The PDK used here is IHP SG13G2 with a modified .lib file: the timing, capacitance and power values were changed, while the .lef, .gds and wire RC files are unchanged. All results below are for the modified .lib, and differ from what the original PDK gives.

==> src/rtl/alu_arbiter.sv <==
// Two-port round-robin arbiter in front of a shared combinational ALU: IDLE -> EXEC -> RESP.
// Define ALU_ARB_FIXED_PRIO_EN to make port 0 win every tie instead of alternating.
module alu_arbiter (
  input  logic        clk,
  input  logic        rst_n,
  input  logic        req0_valid,
  output logic        req0_ready,
  input  logic [15:0] req0_a,
  input  logic [15:0] req0_b,
  input  logic [2:0]  req0_op,
  input  logic        req1_valid,
  output logic        req1_ready,
  input  logic [15:0] req1_a,
  input  logic [15:0] req1_b,
  input  logic [2:0]  req1_op,
  output logic        rsp0_valid,
  input  logic        rsp0_ack,
  output logic        rsp1_valid,
  input  logic        rsp1_ack,
  output logic [15:0] rsp_w,
  output logic        rsp_zero,
  output logic [15:0] alu_a,
  output logic [15:0] alu_b,
  output logic [2:0]  alu_op,
  input  logic [15:0] alu_w,
  input  logic        alu_zero
);

  typedef enum logic [1:0] {StIdle, StExec, StResp} state_e;

  state_e      state_q, state_d;
  logic [15:0] opa_q, opa_d;
  logic [15:0] opb_q, opb_d;
  logic [2:0]  op_q, op_d;
  logic        win_q, win_d;
  logic        last_grant_q, last_grant_d;
  logic [15:0] rsp_w_q, rsp_w_d;
  logic        rsp_zero_q, rsp_zero_d;
  logic        any_valid;
  logic        grant;

  // grant is the winning port index when any_valid is set
  always_comb begin
    any_valid = req0_valid | req1_valid;
    if (req0_valid && req1_valid) begin
`ifdef ALU_ARB_FIXED_PRIO_EN
      grant = 1'b0;
`else
      grant = ~last_grant_q;
`endif
    end else begin
      grant = req1_valid;
    end
  end

  always_comb begin
    state_d      = state_q;
    opa_d        = opa_q;
    opb_d        = opb_q;
    op_d         = op_q;
    win_d        = win_q;
    last_grant_d = last_grant_q;
    rsp_w_d      = rsp_w_q;
    rsp_zero_d   = rsp_zero_q;
    req0_ready   = 1'b0;
    req1_ready   = 1'b0;
    rsp0_valid   = 1'b0;
    rsp1_valid   = 1'b0;
    case (state_q)
      StIdle: begin
        // rst_n gate keeps ready low while reset holds the FSM in IDLE
        if (any_valid && rst_n) begin
          req0_ready = ~grant;
          req1_ready = grant;
          opa_d      = grant ? req1_a  : req0_a;
          opb_d      = grant ? req1_b  : req0_b;
          op_d       = grant ? req1_op : req0_op;
          win_d      = grant;
          state_d    = StExec;
        end
      end
      StExec: begin
        rsp_w_d    = alu_w;
        rsp_zero_d = alu_zero;
        state_d    = StResp;
      end
      StResp: begin
        rsp0_valid = ~win_q;
        rsp1_valid = win_q;
        if (win_q ? rsp1_ack : rsp0_ack) begin
          last_grant_d = win_q;
          state_d      = StIdle;
        end
      end
      default: state_d = StIdle;
    endcase
  end

  always_ff @(posedge clk or negedge rst_n) begin
    if (!rst_n) begin
      state_q      <= StIdle;
      opa_q        <= '0;
      opb_q        <= '0;
      op_q         <= '0;
      win_q        <= 1'b0;
      last_grant_q <= 1'b1;
      rsp_w_q      <= '0;
      rsp_zero_q   <= 1'b0;
    end else begin
      state_q      <= state_d;
      opa_q        <= opa_d;
      opb_q        <= opb_d;
      op_q         <= op_d;
      win_q        <= win_d;
      last_grant_q <= last_grant_d;
      rsp_w_q      <= rsp_w_d;
      rsp_zero_q   <= rsp_zero_d;
    end
  end

  assign alu_a    = opa_q;
  assign alu_b    = opb_q;
  assign alu_op   = op_q;
  assign rsp_w    = rsp_w_q;
  assign rsp_zero = rsp_zero_q;

endmodule

==> config.mk <==
export PLATFORM = ihp-sg13g2
export DESIGN_NAME = alu_arbiter
export DESIGN_NICKNAME = d
export VERILOG_FILES = /design/src/rtl/alu_arbiter.sv
export SDC_FILE = /design/constraint.sdc
export NUM_CORES = 1
export LEC_CHECK = 0
export BUFFER_PORTS_ARGS = -buffer_cell sg13g2_buf_2
export CAP_MARGIN = 30
export CORE_MARGIN = 22
export CORE_UTILIZATION = 34
export DETAILED_ROUTE_END_ITERATION = 10
export GPL_ROUTABILITY_DRIVEN = 0
export GPL_TIMING_DRIVEN = 0
export LIB_FILES = /design/modified/sg13g2_stdcell_typ_1p20V_25C.lib
export PLACE_DENSITY = 0.61
export SKIP_CTS_REPAIR_TIMING = 1
export SLEW_MARGIN = 0
export SYNTH_ARGS = -nofsm -noshare
export SYNTH_HDL_FRONTEND = slang
export SYNTH_SLANG_ARGS = --single-unit
==> constraint.sdc <==
create_clock -name clk -period 1.2 [get_ports clk]
set_input_delay 0.06 -clock clk [delete_from_list [all_inputs] [get_ports clk]]
set_output_delay 0.06 -clock clk [all_outputs]
set_load 0.02 [all_outputs]
==> ihp-sg13g2_excerpts/config.mk <==
# From ihp-sg13g2/config.mk (excerpt)
# A value set with ?= is a default, which the design's own settings replace.
export DONT_USE_CELLS += \
sg13g2_lgcp_1 \
sg13g2_sighold \
sg13g2_slgcp_1 \
sg13g2_dfrbp_2
export IO_PLACER_V ?= Metal2
export IO_PLACER_H ?= Metal3
export MIN_ROUTING_LAYER    ?= Metal2
export MAX_ROUTING_LAYER    ?= Metal5
==> ihp-sg13g2_excerpts/tech.lef <==
# From ihp-sg13g2/lef/sg13g2_tech.lef (excerpt)
LAYER Metal2
  TYPE ROUTING ;
  DIRECTION VERTICAL ;
  PITCH 0.48 ;
  WIDTH 0.20 ;
END Metal2
LAYER Metal3
  TYPE ROUTING ;
  DIRECTION HORIZONTAL ;
  PITCH 0.42 ;
  WIDTH 0.20 ;
END Metal3
LAYER Metal4
  TYPE ROUTING ;
  DIRECTION VERTICAL ;
  PITCH 0.48 ;
  WIDTH 0.20 ;
END Metal4
LAYER Metal5
  TYPE ROUTING ;
  DIRECTION HORIZONTAL ;
  PITCH 0.42 ;
  WIDTH 0.20 ;
END Metal5
# From ihp-sg13g2/lef/sg13g2_stdcell.lef (excerpt)
SITE CoreSite
  CLASS CORE ;
  SIZE 0.48 BY 3.78 ;
END CoreSite
==> ihp-sg13g2_excerpts/setRC.tcl <==
# From ihp-sg13g2/setRC.tcl (excerpt)
# Resistance in kohm and capacitance in pF, per um of wire. Final timing uses extracted values instead.
set_layer_rc -layer Metal2 -resistance 2.53519E-03 -capacitance 1.69121E-04
set_layer_rc -layer Metal3 -resistance 1.54329E-03 -capacitance 1.82832E-04
set_layer_rc -layer Metal4 -resistance 6.31424E-04 -capacitance 1.66454E-04
set_layer_rc -layer Metal5 -resistance 6.84051E-04 -capacitance 8.57431E-05
set_wire_rc -signal -resistance 2.07259E-03 -capacitance 1.73072E-04
set_wire_rc -clock -resistance 2.48603E-03 -capacitance 1.44812E-04
==> ihp-sg13g2_excerpts/modified/cells.lib <==
/* Modified .lib (not the original IHP SG13G2 values) */
/* Excerpt of the modified library that the flow read. It holds, for a selection of cell families,
   the type with the most instances after synthesis of the first run. It also covers part of the
   worst setup path after layout of the first run. Some of that path's arcs have their delay table,
   with only the index points near the path's slews and loads. Where several tables fit an arc's
   edges, the slowest sets its delay; tables that set no delay on this path are left out. Further
   tables are examples, with their first few index points only. Other cells, attributes and tables
   are omitted. */
/* /design/modified/sg13g2_stdcell_typ_1p20V_25C.lib (modified) */
library (sg13g2_stdcell_typ_1p20V_25C) {
  delay_model : table_lookup;
  capacitive_load_unit (1,pf);
  leakage_power_unit : "1pW";
  time_unit : "1ns";
  voltage_unit : "1V";
  input_threshold_pct_fall : 50;
  input_threshold_pct_rise : 50;
  nom_voltage : 1.2;
  output_threshold_pct_fall : 50;
  output_threshold_pct_rise : 50;
  slew_lower_threshold_pct_fall : 20;
  slew_lower_threshold_pct_rise : 20;
  slew_upper_threshold_pct_fall : 80;
  slew_upper_threshold_pct_rise : 80;
  power_lut_template (POWER_7x7ds1) {
    variable_1 : input_transition_time;
    variable_2 : total_output_net_capacitance;
  }
  lu_table_template (TIMING_DELAY_7x7ds1) {
    variable_1 : input_net_transition;
    variable_2 : total_output_net_capacitance;
  }
  power_lut_template (passive_POWER_7x1ds1) {
    variable_1 : input_transition_time;
  }
  cell (sg13g2_a22oi_1) {
    area : 10.8486;
    cell_leakage_power : 226.35;
    pin (Y) {
      direction : "output";
      function : "!((A1*A2)+(B1*B2))";
      max_capacitance : 0.3;
      timing () {
        related_pin : "B2";
        timing_sense : negative_unate;
        timing_type : combinational;
        when : "(A1 * !A2)";
        cell_rise (TIMING_DELAY_7x7ds1) {
          index_1 ("0.0186, 0.0966");
          index_2 ("0.001, 0.0234");
          values ( \
            "0.0488768, 0.181292", \
            "0.0767183, 0.216653" \
          );
        }
      }
      internal_power () {
        related_pin : "B2";
        rise_power (POWER_7x7ds1) {
          index_1 ("0.0186, 0.0966, 0.174");
          index_2 ("0.001, 0.0234, 0.039");
          values ( \
            "0.0021409, 0.00234306, 0.0023333", \
            "0.00192181, 0.00215598, 0.00220597", \
            "0.00196517, 0.00213992, 0.00213286" \
          );
        }
      }
    }
    pin (A1) {
      direction : "input";
      capacitance : 0.00217253;
      rise_capacitance : 0.0021564;
      fall_capacitance : 0.00218865;
    }
    pin (A2) {
      direction : "input";
      capacitance : 0.00216698;
      rise_capacitance : 0.00220294;
      fall_capacitance : 0.00213103;
    }
    pin (B1) {
      direction : "input";
      capacitance : 0.00212651;
      rise_capacitance : 0.00222253;
      fall_capacitance : 0.00203049;
    }
    pin (B2) {
      direction : "input";
      capacitance : 0.00211077;
      rise_capacitance : 0.00215515;
      fall_capacitance : 0.0020664;
    }
  }
  cell (sg13g2_and2_1) {
    area : 9.072;
    cell_leakage_power : 344.025;
    pin (X) {
      direction : "output";
      function : "(A*B)";
      max_capacitance : 0.3;
      timing () {
        related_pin : "A";
        timing_sense : positive_unate;
        timing_type : combinational;
        cell_rise (TIMING_DELAY_7x7ds1) {
          index_1 ("0.0186, 0.0966");
          index_2 ("0.001, 0.0234");
          values ( \
            "0.0696124, 0.141836", \
            "0.103412, 0.176657" \
          );
        }
      }
    }
    pin (A) {
      direction : "input";
      capacitance : 0.00223745;
      rise_capacitance : 0.00223905;
      fall_capacitance : 0.00223585;
    }
    pin (B) {
      direction : "input";
      capacitance : 0.00223179;
      rise_capacitance : 0.00227876;
      fall_capacitance : 0.00218481;
    }
  }
  cell (sg13g2_buf_1) {
    area : 7.2576;
    cell_leakage_power : 281.308;
    pin (X) {
      direction : "output";
      function : "A";
      max_capacitance : 0.3;
    }
    pin (A) {
      direction : "input";
      capacitance : 0.00156174;
      rise_capacitance : 0.00158198;
      fall_capacitance : 0.00154149;
    }
  }
  cell (sg13g2_buf_16) {
    area : 45.36;
    pin (X) {
      direction : "output";
      function : "A";
      max_capacitance : 4.8;
      timing () {
        related_pin : "A";
        timing_sense : positive_unate;
        timing_type : combinational;
        cell_rise (TIMING_DELAY_7x7ds1) {
          index_1 ("0.0186, 0.0966");
          index_2 ("0.001, 0.3744");
          values ( \
            "0.0638053, 0.148134", \
            "0.106715, 0.192405" \
          );
        }
      }
    }
    pin (A) {
      direction : "input";
      capacitance : 0.0117644;
      rise_capacitance : 0.0119617;
      fall_capacitance : 0.0115672;
    }
  }
  cell (sg13g2_dfrbpq_1) {
    area : 48.9888;
    cell_leakage_power : 949.56;
    pin (Q) {
      direction : "output";
      function : "IQ";
      max_capacitance : 0.3;
    }
    pin (CLK) {
      direction : "input";
      capacitance : 0.00199417;
      rise_capacitance : 0.00213793;
      fall_capacitance : 0.00182645;
      internal_power () {
        rise_power (passive_POWER_7x1ds1) {
          index_1 ("0.0186, 0.0966, 0.174");
          values ( \
            "0.00983165, 0.00948784, 0.00951134" \
          );
        }
      }
    }
    pin (D) {
      direction : "input";
      capacitance : 0.00102213;
      rise_capacitance : 0.00101486;
      fall_capacitance : 0.0010294;
    }
    pin (RESET_B) {
      direction : "input";
      capacitance : 0.0036624;
      rise_capacitance : 0.00366954;
      fall_capacitance : 0.00365643;
    }
    ff (IQ,IQN) {
      clear : "RESET_B'";
      clocked_on : "CLK";
      next_state : "D";
    }
  }
  cell (sg13g2_dfrbpq_2) {
    area : 50.8032;
    pin (Q) {
      direction : "output";
      function : "IQ";
      max_capacitance : 0.6;
      timing () {
        related_pin : "CLK";
        timing_sense : non_unate;
        timing_type : rising_edge;
        cell_fall (TIMING_DELAY_7x7ds1) {
          index_1 ("0.0186, 0.0966");
          index_2 ("0.001, 0.0468, 0.078");
          values ( \
            "0.23685, 0.32542, 0.375204", \
            "0.29021, 0.378677, 0.428515" \
          );
        }
      }
    }
    pin (CLK) {
      direction : "input";
      capacitance : 0.00200092;
      rise_capacitance : 0.00214493;
      fall_capacitance : 0.00183291;
    }
    pin (D) {
      direction : "input";
      capacitance : 0.00102476;
      rise_capacitance : 0.0010176;
      fall_capacitance : 0.00103193;
    }
    pin (RESET_B) {
      direction : "input";
      capacitance : 0.00369412;
      rise_capacitance : 0.00370158;
      fall_capacitance : 0.0036879;
    }
    ff (IQ,IQN) {
      clear : "RESET_B'";
      clocked_on : "CLK";
      next_state : "D";
    }
  }
  cell (sg13g2_inv_1) {
    area : 5.4432;
    cell_leakage_power : 92.6147;
    pin (Y) {
      direction : "output";
      function : "!(A)";
      max_capacitance : 0.3;
      timing () {
        related_pin : "A";
        timing_sense : negative_unate;
        timing_type : combinational;
        cell_rise (TIMING_DELAY_7x7ds1) {
          index_1 ("0.0186, 0.0966");
          index_2 ("0.001, 0.0234");
          values ( \
            "0.0178913, 0.0738603", \
            "0.0346551, 0.11082" \
          );
        }
      }
    }
    pin (A) {
      direction : "input";
      capacitance : 0.00232263;
      rise_capacitance : 0.00236455;
      fall_capacitance : 0.00228073;
    }
  }
  cell (sg13g2_mux2_1) {
    area : 18.144;
    cell_leakage_power : 468.044;
    pin (X) {
      direction : "output";
      function : "(!S*A0)+(S*A1)";
      max_capacitance : 0.3;
      timing () {
        related_pin : "A0";
        timing_sense : positive_unate;
        timing_type : combinational;
        cell_rise (TIMING_DELAY_7x7ds1) {
          index_1 ("0.0186, 0.0966");
          index_2 ("0.001, 0.0234, 0.039");
          values ( \
            "0.0637652, 0.120764, 0.156591", \
            "0.0924288, 0.149696, 0.185601" \
          );
        }
      }
    }
    pin (A0) {
      direction : "input";
      capacitance : 0.00236347;
      rise_capacitance : 0.00239956;
      fall_capacitance : 0.00232737;
    }
    pin (A1) {
      direction : "input";
      capacitance : 0.00245192;
      rise_capacitance : 0.00248787;
      fall_capacitance : 0.00241597;
    }
    pin (S) {
      direction : "input";
      capacitance : 0.00429276;
      rise_capacitance : 0.0043321;
      fall_capacitance : 0.00425343;
    }
  }
  cell (sg13g2_nand3b_1) {
    area : 12.7008;
    cell_leakage_power : 329.584;
    pin (Y) {
      direction : "output";
      function : "!(!A_N*B*C)";
      max_capacitance : 0.3;
      timing () {
        related_pin : "A_N";
        timing_sense : positive_unate;
        timing_type : combinational;
        cell_rise (TIMING_DELAY_7x7ds1) {
          index_1 ("0.0186, 0.0966");
          index_2 ("0.001, 0.0234, 0.039");
          values ( \
            "0.0472208, 0.10277, 0.140036", \
            "0.0759784, 0.132072, 0.169463" \
          );
        }
      }
      internal_power () {
        related_pin : "C";
        rise_power (POWER_7x7ds1) {
          index_1 ("0.0186, 0.0966");
          index_2 ("0.001, 0.0234, 0.039");
          values ( \
            "0.00192652, 0.00193993, 0.00191186", \
            "0.00176548, 0.00185812, 0.00184466" \
          );
        }
      }
    }
    pin (A_N) {
      direction : "input";
      capacitance : 0.00155579;
      rise_capacitance : 0.00157676;
      fall_capacitance : 0.00153481;
    }
    pin (B) {
      direction : "input";
      capacitance : 0.00208116;
      rise_capacitance : 0.00215515;
      fall_capacitance : 0.00200717;
    }
    pin (C) {
      direction : "input";
      capacitance : 0.00209289;
      rise_capacitance : 0.0021778;
      fall_capacitance : 0.00200797;
    }
  }
  cell (sg13g2_nor2b_1) {
    area : 9.072;
    cell_leakage_power : 217.531;
    pin (Y) {
      direction : "output";
      function : "!(A+!B_N)";
      max_capacitance : 0.3;
      timing () {
        related_pin : "A";
        timing_sense : negative_unate;
        timing_type : combinational;
        cell_rise (TIMING_DELAY_7x7ds1) {
          index_1 ("0.0186, 0.0966, 0.174");
          index_2 ("0.001, 0.0234");
          values ( \
            "0.0303769, 0.144556", \
            "0.0500985, 0.17489", \
            "0.06073, 0.20365" \
          );
        }
      }
    }
    pin (A) {
      direction : "input";
      capacitance : 0.00292348;
      rise_capacitance : 0.00299738;
      fall_capacitance : 0.00284958;
    }
    pin (B_N) {
      direction : "input";
      capacitance : 0.00226593;
      rise_capacitance : 0.00229613;
      fall_capacitance : 0.00223574;
    }
  }
  cell (sg13g2_o21ai_1) {
    area : 9.072;
    cell_leakage_power : 322.932;
    pin (Y) {
      direction : "output";
      function : "!((A1+A2)*B1)";
      max_capacitance : 0.3;
      timing () {
        related_pin : "A2";
        timing_sense : negative_unate;
        timing_type : combinational;
        cell_rise (TIMING_DELAY_7x7ds1) {
          index_1 ("0.0186, 0.0966, 0.174");
          index_2 ("0.001, 0.0234");
          values ( \
            "0.0567293, 0.209873", \
            "0.0852605, 0.244432", \
            "0.105286, 0.278191" \
          );
        }
      }
    }
    pin (A1) {
      direction : "input";
      capacitance : 0.00256238;
      rise_capacitance : 0.00263278;
      fall_capacitance : 0.00249198;
    }
    pin (A2) {
      direction : "input";
      capacitance : 0.00253886;
      rise_capacitance : 0.00268093;
      fall_capacitance : 0.00239678;
    }
    pin (B1) {
      direction : "input";
      capacitance : 0.00243932;
      rise_capacitance : 0.00250771;
      fall_capacitance : 0.00237093;
    }
  }
  cell (sg13g2_or2_1) {
    area : 9.072;
    cell_leakage_power : 283.791;
    pin (X) {
      direction : "output";
      function : "(A+B)";
      max_capacitance : 0.3;
      timing () {
        related_pin : "A";
        timing_sense : positive_unate;
        timing_type : combinational;
        cell_rise (TIMING_DELAY_7x7ds1) {
          index_1 ("0.0186, 0.0966, 0.174");
          index_2 ("0.001, 0.0234");
          values ( \
            "0.0665127, 0.144362", \
            "0.110366, 0.188833", \
            "0.138646, 0.21814" \
          );
        }
      }
    }
    pin (A) {
      direction : "input";
      capacitance : 0.00207375;
      rise_capacitance : 0.00206581;
      fall_capacitance : 0.00208168;
    }
    pin (B) {
      direction : "input";
      capacitance : 0.00192958;
      rise_capacitance : 0.00197313;
      fall_capacitance : 0.00188603;
    }
  }
}
The following results are with the modified .lib, not the original.
# Cells and area after synthesis of the first run, for the excerpt's cell types
# cell n total_area_um2
set synth_cell_usage {}
lappend synth_cell_usage {dfrbpq_1 56 2743.4}
lappend synth_cell_usage {o21ai_1 39 353.8}
lappend synth_cell_usage {inv_1 38 206.8}
lappend synth_cell_usage {nand3b_1 35 444.5}
lappend synth_cell_usage {a22oi_1 35 379.7}
lappend synth_cell_usage {mux2_1 17 308.4}
lappend synth_cell_usage {buf_1 9 65.3}
lappend synth_cell_usage {nor2b_1 3 27.2}
lappend synth_cell_usage {and2_1 2 18.1}
lappend synth_cell_usage {buf_16 1 45.4}
lappend synth_cell_usage {or2_1 1 9.1}
lappend synth_cell_usage {{other types (10)} 22 293.9}
lappend synth_cell_usage {total 258 4895.7}

# Slew, load and delay along the final worst setup path of the first run
# Extracted parasitics: loads include the wires, and delays are computed at the effective capacitance, not at the whole load.
dict set report layout_launch {
  path_type {register -> register}
  launch_clock_arrival_ns 0.2483
}
# cell pins edges input_wire_delay_ns input_slew_ns fanout load_pF arc_delay_ns out_arrival_ns
set layout_arcs {}
lappend layout_arcs {dfrbpq_2 {CLK to Q} {rise to fall} 0.0000 0.0513 4 0.0172 0.2904 0.5387}
lappend layout_arcs {o21ai_1 {A2 to Y} {fall to rise} 0.0002 0.0556 1 0.0075 0.1153 0.6542}
lappend layout_arcs {buf_8 {A to X} {rise to rise} 0.0001 0.1062 2 0.0174 0.1177 0.7720}
lappend layout_arcs {buf_16 {A to X} {rise to rise} 0.0002 0.0297 6 0.0416 0.0790 0.8512}
lappend layout_arcs {buf_16 {A to X} {rise to rise} 0.0005 0.0277 2 0.0186 0.0728 0.9245}
lappend layout_arcs {buf_16 {A to X} {rise to rise} 0.0003 0.0217 5 0.0191 0.0696 0.9943}
lappend layout_arcs {buf_1 {A to X} {rise to rise} 0.0003 0.0215 2 0.0075 0.0799 1.0745}
lappend layout_arcs {buf_1 {A to X} {rise to rise} 0.0000 0.0450 1 0.0064 0.0876 1.1622}
lappend layout_arcs {o21ai_1 {A1 to Y} {rise to fall} 0.0001 0.0409 1 0.0058 0.0726 1.2348}
lappend layout_arcs {a22oi_1 {B2 to Y} {fall to rise} 0.0001 0.0521 1 0.0058 0.0897 1.3246}
dict set report layout_capture {
  arrival_time_ns 1.3246
  t_required_ns 1.2604
  setup_slack_ns -0.0642
}

The following results are with the modified .lib, not the original.
==> flow_summary.toml, run 1 <==
[run_status]
status = "complete, but fails checks"
failing_checks = "setup timing"

[critical_path]
crit_fanout = 6
crit_path_end_kind = "flop"
critical_path_required_ps = 1260
critical_path_class = "flop to flop"
timing.critical_path.arrival_ps = 1320
cp_startpoint_kind = "flop"
ff2ff_path_depth = 9

[sta]
max-slew-margin-rel_pct = 91.2
fanout_violations = 0
timing_worst_slew_pin_value_ps = 221
post-route-min-period_ps = 1260
report.final.setup_viol = 2
final-hold-violation-count = 0
fin_crit_sh_pct = 105
max_fclk_mhz = 791
post-route-worst-setup-slack_ps = -64.2
maxSlewViolCount = 0
grt_setup_unrepaired = "true"
clock_skew_ps = 4.21
fin_hold_ws_ps = 39.5

[global_routing]
grt_util_all_layers_pct = 6.86
grt_pass1_wl_mm = 19.8
grt_start_max_net_pins = 9
grt_remaining_overflow = 0
grt_pass1_vias = 2741
antenna_violations_before_repair = 0

[detailed_routing]
firstDrtPassIters = 4
drc_viols = 0
detail-route-antenna-nets = 0
routed_wire_length_per_instance_um = 30.4
totalWireLength_mm = 14.5
initialDrtViolationCount = 140
vias_per_cell = 5.41
routed-via-count = 2573

[floorplan]
floorplan.tapcells = 0
design.die.area_um2 = 26900
floorplan.initialDensity_pct = 35.0
boundaryPins = 149
design.core.area_um2 = 14000
die_h_um = 164
num_rows = 31
chipWidth_um = 164

[job]
max_cap_violations = 0

[place]
placedCellCount = 435
placement.setup.worst_slack_ps = -618
dp.final_hpwl_mm = 11.5
portBuffers = 147

[min_path]
holdPathStages = 3
worst_min_delay_path_category = "input port to flop"

[synth]
ys.warnings.count = 1
synth_top_area_cell = "dfrbpq_1"
synth_seq_area_share_pct = 56.0
synthesis.area_per_instance_um2 = 19.0
ys_ff_latch = 56
postSynthCellCount = 258
mappedNetlistArea_um2 = 4900
syn-num-nets = 351
synth_top_area_share_pct = 56.0
synth_cell_type_count = 21
post_synth_main_area_contributors = "dfrbpq_1, nand3b_1, a22oi_1"

[clocking]
insertion_delay_to_the_later_sink_of_the_worst_skew_pair_ps = 250
cts_inserted_buffers = 9
ctsLongestPathBuffers = 2
cts.clk_slew.worst_paths_ps = 50
numClockSinks = 56
htreeDepth = 3
cts_root_buf = "buf_4"
tritoncts_clock_tree = "built"

[layout]
nFillCells = 801
n_antenna_cell = 0
area.growth.synth_to_final_pct = 49.5
final_cells = 476
area.sequential_um2 = 2750
final_nets = 571
layout-drive-gt1-share_pct = 41.0
area_occupied_by_multi_input_gates_um2 = 1650

[pwr]
areal_power_density_over_the_cells_nw_per_um2 = 984
power_leakage_uw = 1.03
highest_ir_drop_seen_on_vdd_mv = 10.1
fin_total_pwr_uw = 7200
==> power breakdown <==
| part | internal, uW | switching [uW] | total, uW |
|---|---|---|---|
| registers | 3310 | 246 | 3560 |
| logic | 1620 | 1350 | 2970 |
| clock network | 353 | 328 | 681 |
| total | 5280 | 1920 | 7200 |
==> layout by cell type, fill, tap and decap left out, types with 2 or more instances in the layout <==
| master | synthesis | final |
|---|---|---|
| buf_4 | 1 | 15 |
| and2_1 | 2 | 2 |
| dfrbpq_2 | 0 | 3 |
| buf_1 | 9 | 35 |
| a21o_1 | 2 | 2 |
| nand3b_1 | 35 | 35 |
| inv_1 | 38 | 38 |
| nor2b_1 | 3 | 2 |
| buf_2 | 5 | 156 |
| buf_8 | 6 | 10 |
| buf_16 | 1 | 7 |
| dfrbpq_1 | 56 | 53 |
| mux2_1 | 17 | 17 |
| nor2_2 | 1 | 2 |
| o21ai_1 | 39 | 39 |
| dlygate4sd3_1 | 0 | 17 |
| a22oi_1 | 35 | 35 |
==> final timing paths <==
kind	from	end	slack, ps
min	req1_b[2]	alu_b[2]	40
min reg2reg	alu_a[14]	alu_a[14]	380
max in group asynchronous	rst_n	alu_a[5]	570
min in group asynchronous	rst_n	rsp_w[9]	200
max reg2reg	last_grant_q	alu_a[13]	-60
max	last_grant_q	alu_a[13]	-60
==> stage by stage <==
| step | TNS [ps] | instance area (um2) | util, % |
|---|---|---|---|
| after floorplan | 0 | 4900 | - |
| after global placement | -9950 | 6230 | 44.5 |
| after detailed placement | -16390 | 6450 | 46.0 |
| after CTS | -10210 | 6580 | 47.0 |
| after global routing | -317 | 7320 | 52.3 |
| final | -93.6 | 7320 | 52.3 |
==> final cells by class <==
cell class	instances	area share, %
plain buffers	21	4.93
clock buffers	9	1.78
inverters	38	2.83
multi-input cells	142	22.5
flip-flops and latches	56	37.6
repair buffers	210	30.4
==> state kept, by name, indices dropped and copies added (netlist names) <==
signal / cells
alu_a: 16
alu_b: 16
alu_op: 3
last_grant_q: 1
rsp_w: 16
rsp_zero: 1
state_q: 2
win_q: 1
==> metal layers <==
| metal | global-route usage [%] | vias up | routed length (um) |
|---|---|---|---|
| Metal4 | 0 | 0 | 232 |
| Metal1 | - | 1386 | - |
| Metal2 | 16.5 | 1153 | 7670 |
| Metal3 | 11.5 | 34 | 6550 |
| Metal5 | 0 | - | 0 |
==> kinds of logic (layout without fill, tap and decap cells) <==
family / Yosys count / in the layout / synth area share (%)
AO/OA/AOI/OAI: 77 / 77 / 15.7
buffers and inverters: 60 / 278 / 10.6
flip-flops: 56 / 56 / 56.0
multiplexers: 17 / 17 / 6.30
AND/OR/NAND/NOR: 48 / 48 / 11.4
==> synthesized netlist by cell type <==
cell type	instances
nor2b_1	3
o21ai_1	39
dfrbpq_1	56
buf_1	9
nand3_1	1
buf_4	1
or2_1	1
buf_2	5
nand3b_1	35
a21o_1	2
a21oi_1	1
nand2b_1	1
mux2_1	17
nand2_1	2
nor2_1	2
inv_1	38
nor2_2	1
buf_8	6
a22oi_1	35
buf_16	1
and2_1	2
==> critical path, cell delays in order (launching register included) <==
cell and delay (ps):
dfrbpq_2 290, o21ai_1 120, buf_8 120, buf_16 80, buf_16 70, buf_16 70
buf_1 80, buf_1 90, o21ai_1 70, a22oi_1 90
(Power assumes the default switching activity.)
==> run 2: changes to the inputs <==
--- a/config.mk
+++ b/config.mk
@@ -5,6 +5,7 @@
 export SDC_FILE = /design/constraint.sdc
 export NUM_CORES = 1
 export LEC_CHECK = 0
+export ABC_AREA = 1
 export BUFFER_PORTS_ARGS = -buffer_cell sg13g2_buf_2
 export CAP_MARGIN = 30
 export CORE_MARGIN = 22
@@ -13,7 +14,7 @@
 export GPL_ROUTABILITY_DRIVEN = 0
 export GPL_TIMING_DRIVEN = 0
 export LIB_FILES = /design/modified/sg13g2_stdcell_typ_1p20V_25C.lib
-export PLACE_DENSITY = 0.61
+export PLACE_DENSITY = 0.6
 export SKIP_CTS_REPAIR_TIMING = 1
 export SLEW_MARGIN = 0
 export SYNTH_ARGS = -nofsm -noshare
==> constraint.sdc (replaced) <==
create_clock -name clk -period 1.3 [get_ports clk]
set_input_delay 0.065 -clock clk [delete_from_list [all_inputs] [get_ports clk]]
set_output_delay 0.065 -clock clk [all_outputs]
set_load 0.02 [all_outputs]
The following results are with the modified .lib, not the original.
==> run 2 against run 1 <==
Net effect:
- the flow now finishes without violations
- via count is 9.3% higher
- routed wire length up 1.8%
- final cell count rose by 14%
- total power decreased by 9.3%
- global-route usage decreased by 0.082 points
- count of clock-buffer cells in the layout unchanged
- synthesized cell count increased by 28%
- critical path depth is 1 lower
- clock power is 6.6% lower
- first-iteration DRC count shrank 20%
- critical path type is now flop to output port
==> flow_summary.toml, run 2 <==
[run_status]
status = "completed"

[floorplan]
floorplan.initialDensity_pct = 35.0
floorplan.tapcells = 0
boundaryPins = 149
die_h_um = 168
design.core.area_um2 = 15000
num_rows = 32
chipWidth_um = 168
design.die.area_um2 = 28300

[critical_path]
worst_path_max_delay_cell = "dfrbpq_2"
crit_fanout = 8
critical_path_required_ps = 1240
critPathMostFrequentCell = "buf_8"
timing.critical_path.arrival_ps = 1150
worst_path_cell_trace = "nor2_2, nand2_2, buf_8, buf_16, buf_8, buf_8, nor2_2, buf_8"
critical_path_class = "flop to output port"
cp_startpoint_kind = "flop"
critical_path.max_stage_delay_ps = 280
critical_path.n_buffers_inverters = 5
worst_path_dominant_cell_family = "buffers and inverters"
crit_path_end_kind = "output port"

[global_routing]
grt_remaining_overflow = 0
grt_util_all_layers_pct = 6.78
grt_pass1_wl_mm = 21.1
grt_start_max_net_pins = 9
grt_pass1_vias = 2980
antenna_violations_before_repair = 0

[detailed_routing]
metal4RoutedLength_um = 241
route.metal3.wl_mm = 6.36
wl_metal2_mm = 8.11
highest_layer = "Metal5"
initialDrtViolationCount = 112
detail-route-antenna-nets = 0
totalWireLength_mm = 14.7
routed_wire_length_per_instance_um = 27.0
routed-via-count = 2813
firstDrtPassIters = 4
drc_viols = 0
vias_per_cell = 5.16

[synth]
postSynthCellCount = 331
ys_ff_latch = 56
post_synth_top_cells = "nand2_1, dfrbpq_1, nand3_1, mux2_1, buf_8"
mappedNetlistArea_um2 = 5240
synth_seq_area_share_pct = 52.4
yosysMostFrequentCell = "nand2_1"
synth_top_area_share_pct = 52.4
synthesis.area_per_instance_um2 = 15.8
synth_top_area_cell = "dfrbpq_1"
syn-num-nets = 424
post_synth_main_area_contributors = "dfrbpq_1, nand2_1, nand3_1"
synth_cell_type_count = 19
ys_dominant_reg_cell = "dfrbpq_1"
ys.warnings.count = 1

[sta]
fanout_violations = 0
tns_ps = 0
final-hold-violation-count = 0
post-route-min-period_ps = 1210
timing_worst_slew_pin_value_ps = 230
fin_hold_ws_ps = 26.2
max_fclk_mhz = 826
clock_skew_ps = 6.86
report.final.setup_viol = 0
maxSlewViolCount = 0
fin_crit_sh_pct = 93.1
max-slew-margin-rel_pct = 90.8

[place]
dp.final_hpwl_mm = 11.8
portBuffers = 147
dpl-instance-area_um2 = 6810

[layout]
n_antenna_cell = 0
final_area_um2 = 7460
nFillCells = 928
most_common_cell_after_layout_fill_and_taps_aside = "nand2_1"
layout.cells.most_common_list = "nand2_1, buf_2, dfrbpq_1, nand3_1, buf_1"
area.growth.synth_to_final_pct = 42.4
layout-drive-gt1-share_pct = 36.1
final_nets = 640

[clocking]
cts_inserted_buffers = 9
numClockSinks = 56
ctsLongestPathBuffers = 2
insertion_delay_to_the_later_sink_of_the_worst_skew_pair_ps = 260
cts_root_buf = "buf_4"
htreeDepth = 3
tritoncts_clock_tree = "built"
cts.clk_slew.worst_paths_ps = 50

[pwr]
areal_power_density_over_the_cells_nw_per_um2 = 876
highest_ir_drop_seen_on_vdd_mv = 20.3
power_leakage_uw = 1.13

[job]
max_cap_violations = 0

[min_path]
worst_min_delay_path_category = "input port to flop"
run 2: cell types whose count changed in the layout (fill, tap and decap cells not counted), sizes merged, moves of 33 or more:
cell	change
nand2	+183
o21ai	-38
inv	-33
nand3	+34
a22oi	-35
nand3b	-35
run 2: path summary, 6_finish.rpt:
path | to | depth (start not counted) | start | slack, ps
max reg2reg | rsp_w[11] | 7 | state_q[0] | 100
min in group asynchronous | rsp_w[9] | 3 | rst_n | 320
min | alu_b[6] | 5 | req0_b[6] | 30
max in group asynchronous | alu_a[4] | 4 | rst_n | 600
max | req1_ready | 8 | state_q[1] | 90
min reg2reg | alu_a[15] | 2 | alu_a[15] | 360
run 2: cells by family after synthesis:
group,share of synthesized area [%]
AO/OA/AOI/OAI,0.173
multiplexers,5.89
buffers and inverters,7.69
AND/OR/NAND/NOR,33.9
flip-flops,52.4
run 2: area by class of cell:
cell class | count | area, um2 | share of cell area [%]
clock buffer | 9 | 131 | 1.75
buffer | 18 | 276 | 3.70
sequential | 56 | 2750 | 36.8
multi-input combinational | 249 | 2100 | 28.2
timing repair buffer | 208 | 2170 | 29.1
inverter | 5 | 34.5 | 0.462
run 2: per-layer routing:
metal | GRT usage [%] | up-vias
Metal1 | - | 1518
Metal5 | 0 | -
Metal4 | 0 | 2
Metal2 | 17.3 | 1254
Metal3 | 10.6 | 39
run 2: report_power, final:
| group | switching (uW) | internal, uW | total (uW) |
|---|---|---|---|
| logic | 1240 | 1390 | 2640 |
| clock network | 309 | 326 | 636 |
| registers | 213 | 3050 | 3260 |
| total | 1760 | 4770 | 6530 |
run 2: worst register-to-register path, delay by kind of cell (launching register included):
family / cells / stage delay [ps]
DFF: 1 / 280
buffers and inverters: 5 / 570
muxes: 1 / 150
and+or+nand+nor: 1 / 30
run 2: stage by stage:
step,std cells,power (uW),util (%),setup slack [ps]
2_1_floorplan,331,4570,-,401
3_3_place_gp,478,5640,43.9,-86.4
3_5_place_dp,511,5770,45.5,-339
4_1_cts,520,6410,46.3,-630
5_1_grt,545,6930,49.8,-20.0
6_report,545,6530,49.8,89.7
==> run 3: changes to the inputs <==
--- a/config.mk
+++ b/config.mk
@@ -5,16 +5,17 @@
 export SDC_FILE = /design/constraint.sdc
 export NUM_CORES = 1
 export LEC_CHECK = 0
-export ABC_AREA = 1
+export ABC_AREA = 0
 export BUFFER_PORTS_ARGS = -buffer_cell sg13g2_buf_2
 export CAP_MARGIN = 30
 export CORE_MARGIN = 22
 export CORE_UTILIZATION = 34
+export CTS_CLUSTER_DIAMETER = 80
 export DETAILED_ROUTE_END_ITERATION = 10
 export GPL_ROUTABILITY_DRIVEN = 0
 export GPL_TIMING_DRIVEN = 0
 export LIB_FILES = /design/modified/sg13g2_stdcell_typ_1p20V_25C.lib
-export PLACE_DENSITY = 0.6
+export PLACE_DENSITY = 0.61
 export SKIP_CTS_REPAIR_TIMING = 1
 export SLEW_MARGIN = 0
 export SYNTH_ARGS = -nofsm -noshare
The following results are with the modified .lib, not the original.
==> run 3 against run 2 <==
Net effect:
- critical path depth decreased by 1
- via count fell by 11%
- global-route usage grew 0.082 points
- hold slack gained 19 ps
- combinational power fell by 4%
==> flow_summary.toml, run 3 (same netlist as run 1, synthesis figures left out) <==
[critical_path]
crit_fanout = 8
critPathMostFrequentCell = "buf_16"
critical_path.max_stage_delay_ps = 290
critical_path.n_buffers_inverters = 5
critical_path_required_ps = 1240
worst_path_dominant_cell_family = "buffers and inverters"
critical_path_class = "flop to output port"
cp_startpoint_kind = "flop"
worst_path_max_delay_cell = "dfrbpq_2"
crit_path_end_kind = "output port"
worst_path_cell_trace = "o21ai_1, buf_8, buf_16, buf_16, buf_16, nor2b_2, buf_8"
timing.critical_path.arrival_ps = 1170

[detailed_routing]
route.metal3.wl_mm = 6.43
routed_wire_length_per_instance_um = 30.5
firstDrtPassIters = 4
totalWireLength_mm = 14.2
vias_per_cell = 5.36
routed-via-count = 2494
drc_viols = 0
metal4RoutedLength_um = 156
wl_metal2_mm = 7.59
initialDrtViolationCount = 83
detail-route-antenna-nets = 0

[layout]
layout.cells.most_common_list = "buf_2, dfrbpq_1, o21ai_1, inv_1"
area_occupied_by_multi_input_gates_um2 = 1640
final_area_um2 = 7050
layout-drive-gt1-share_pct = 39.6
area.sequential_um2 = 2750
n_antenna_cell = 0
area.growth.synth_to_final_pct = 43.9
final_nets = 560
nFillCells = 818
most_common_cell_after_layout_fill_and_taps_aside = "buf_2"

[pwr]
power_leakage_uw = 1.05
switching_share_pct = 27.1
clock_power_share_pct = 9.8
areal_power_density_over_the_cells_nw_per_um2 = 913
cell_internal_power_dissipation_uw = 4690
power_switching_uw = 1740
power_frac_comb_pct = 39.3
power_frac_seq_pct = 51.0
highest_ir_drop_seen_on_vdd_mv = 9.35

[clocking]
htreeDepth = 3
insertion_delay_to_the_later_sink_of_the_worst_skew_pair_ps = 250
cts.clk_slew.worst_paths_ps = 50
numClockSinks = 56
ctsLongestPathBuffers = 2
cts_inserted_buffers = 9
tritoncts_clock_tree = "built"
cts_root_buf = "buf_4"

[sta]
maxSlewViolCount = 0
grt_setup_unrepaired = "true"
post-route-min-period_ps = 1230
max_fclk_mhz = 812
timing_worst_slew_pin_value_ps = 222
report.final.setup_viol = 0
fanout_violations = 0
post-route-worst-setup-slack_ps = 68.1
fin_crit_sh_pct = 94.8
max-slew-margin-rel_pct = 91.1
clock_skew_ps = 2.48
final-hold-violation-count = 0

[place]
dp.final_hpwl_mm = 11.5
dpl-instance-area_um2 = 6450
placement.setup.worst_slack_ps = -523
portBuffers = 147

[global_routing]
grt_util_all_layers_pct = 6.86
grt_pass1_wl_mm = 19.8
antenna_violations_before_repair = 0
grt_remaining_overflow = 0
grt_start_max_net_pins = 9
grt_pass1_vias = 2741

[floorplan]
design.core.area_um2 = 14000
design.die.area_um2 = 26900
floorplan.tapcells = 0
num_rows = 31
die_h_um = 164
floorplan.initialDensity_pct = 35.0
boundaryPins = 149
chipWidth_um = 164

[job]
max_cap_violations = 0

[run_status]
status = "completed"

[min_path]
worst_min_delay_path_category = "input port to flop"
[run 3: cell count changes in the layout (fill, tap and decap cells not counted), sizes merged, moves of 2 or more]
cell,before,now
a21o,0,2
a22oi,0,35
and2,0,2
buf,216,212
dlygate4sd3,19,17
inv,5,38
nand2,185,2
nand3,35,1
nand3b,0,35
nor2,6,3
nor3,2,0
o21ai,1,39
[run 3: per-stage QoR]
step | TNS (ps) | util [%] | cells | total power, uW | hold slack [ps]
final | 0 | 50.3 | 465 | 6430 | 45.1
after global routing | -32.8 | 50.3 | 465 | 6800 | 21.7
after CTS | -6200 | 47.0 | 444 | 6370 | -11.7
after detailed placement | -12060 | 46.0 | 435 | 5740 | 267
after global placement | -6340 | 44.5 | 405 | 5620 | 264
after floorplan | 0 | - | 258 | 4530 | 193
[run 3: path summary, 6_finish.rpt]
check | endpoint | from | slack [ps] | cells past startpoint
worst max register to register | rsp_w[6] | state_q[0] | 80 | 6
min in group asynchronous | rsp_w[9] | rst_n | 210 | 2
max in group asynchronous | alu_a[5] | rst_n | 680 | 3
worst max-delay path | req0_ready | last_grant_q | 70 | 7
worst min register to register | alu_b[5] | alu_b[5] | 380 | 2
worst min-delay path | alu_b[2] | req1_b[2] | 50 | 3
[run 3: cell type report]
| type | count | area share, % |
|---|---|---|
| sequential | 56 | 39.0 |
| timing repair buffer | 198 | 28.1 |
| multi-input combinational | 142 | 23.3 |
| buffer | 22 | 4.74 |
| inverter | 38 | 2.94 |
| clock buffer | 9 | 1.85 |
[run 3: power by group through the flow]
stage                     logic (uW)  registers [uW]  clock network, uW
final                           2530            3280                627
after global routing            2750            3340                703
after CTS                       2440            3280                649
after detailed placement        2440            3300                  0
after global placement          2330            3290                  0
after floorplan                  777            3750                  0
[run 3: worst reg2reg max path, stage by stage, from the launching register on]
cell and delay (ps):
dfrbpq_2 290, nor2b_1 100, buf_2 90, buf_2 140, buf_2 130, buf_2 160, mux2_1 150
[run 3: routing by layer]
| layer | track usage [%] | share of wire [%] | up-vias |
|---|---|---|---|
| Metal5 | 0 | 0 | - |
| Metal2 | 16.5 | 54 | 1104 |
| Metal1 | - | - | 1361 |
| Metal3 | 11.5 | 45 | 29 |
| Metal4 | 0 | 1.1 | 0 |
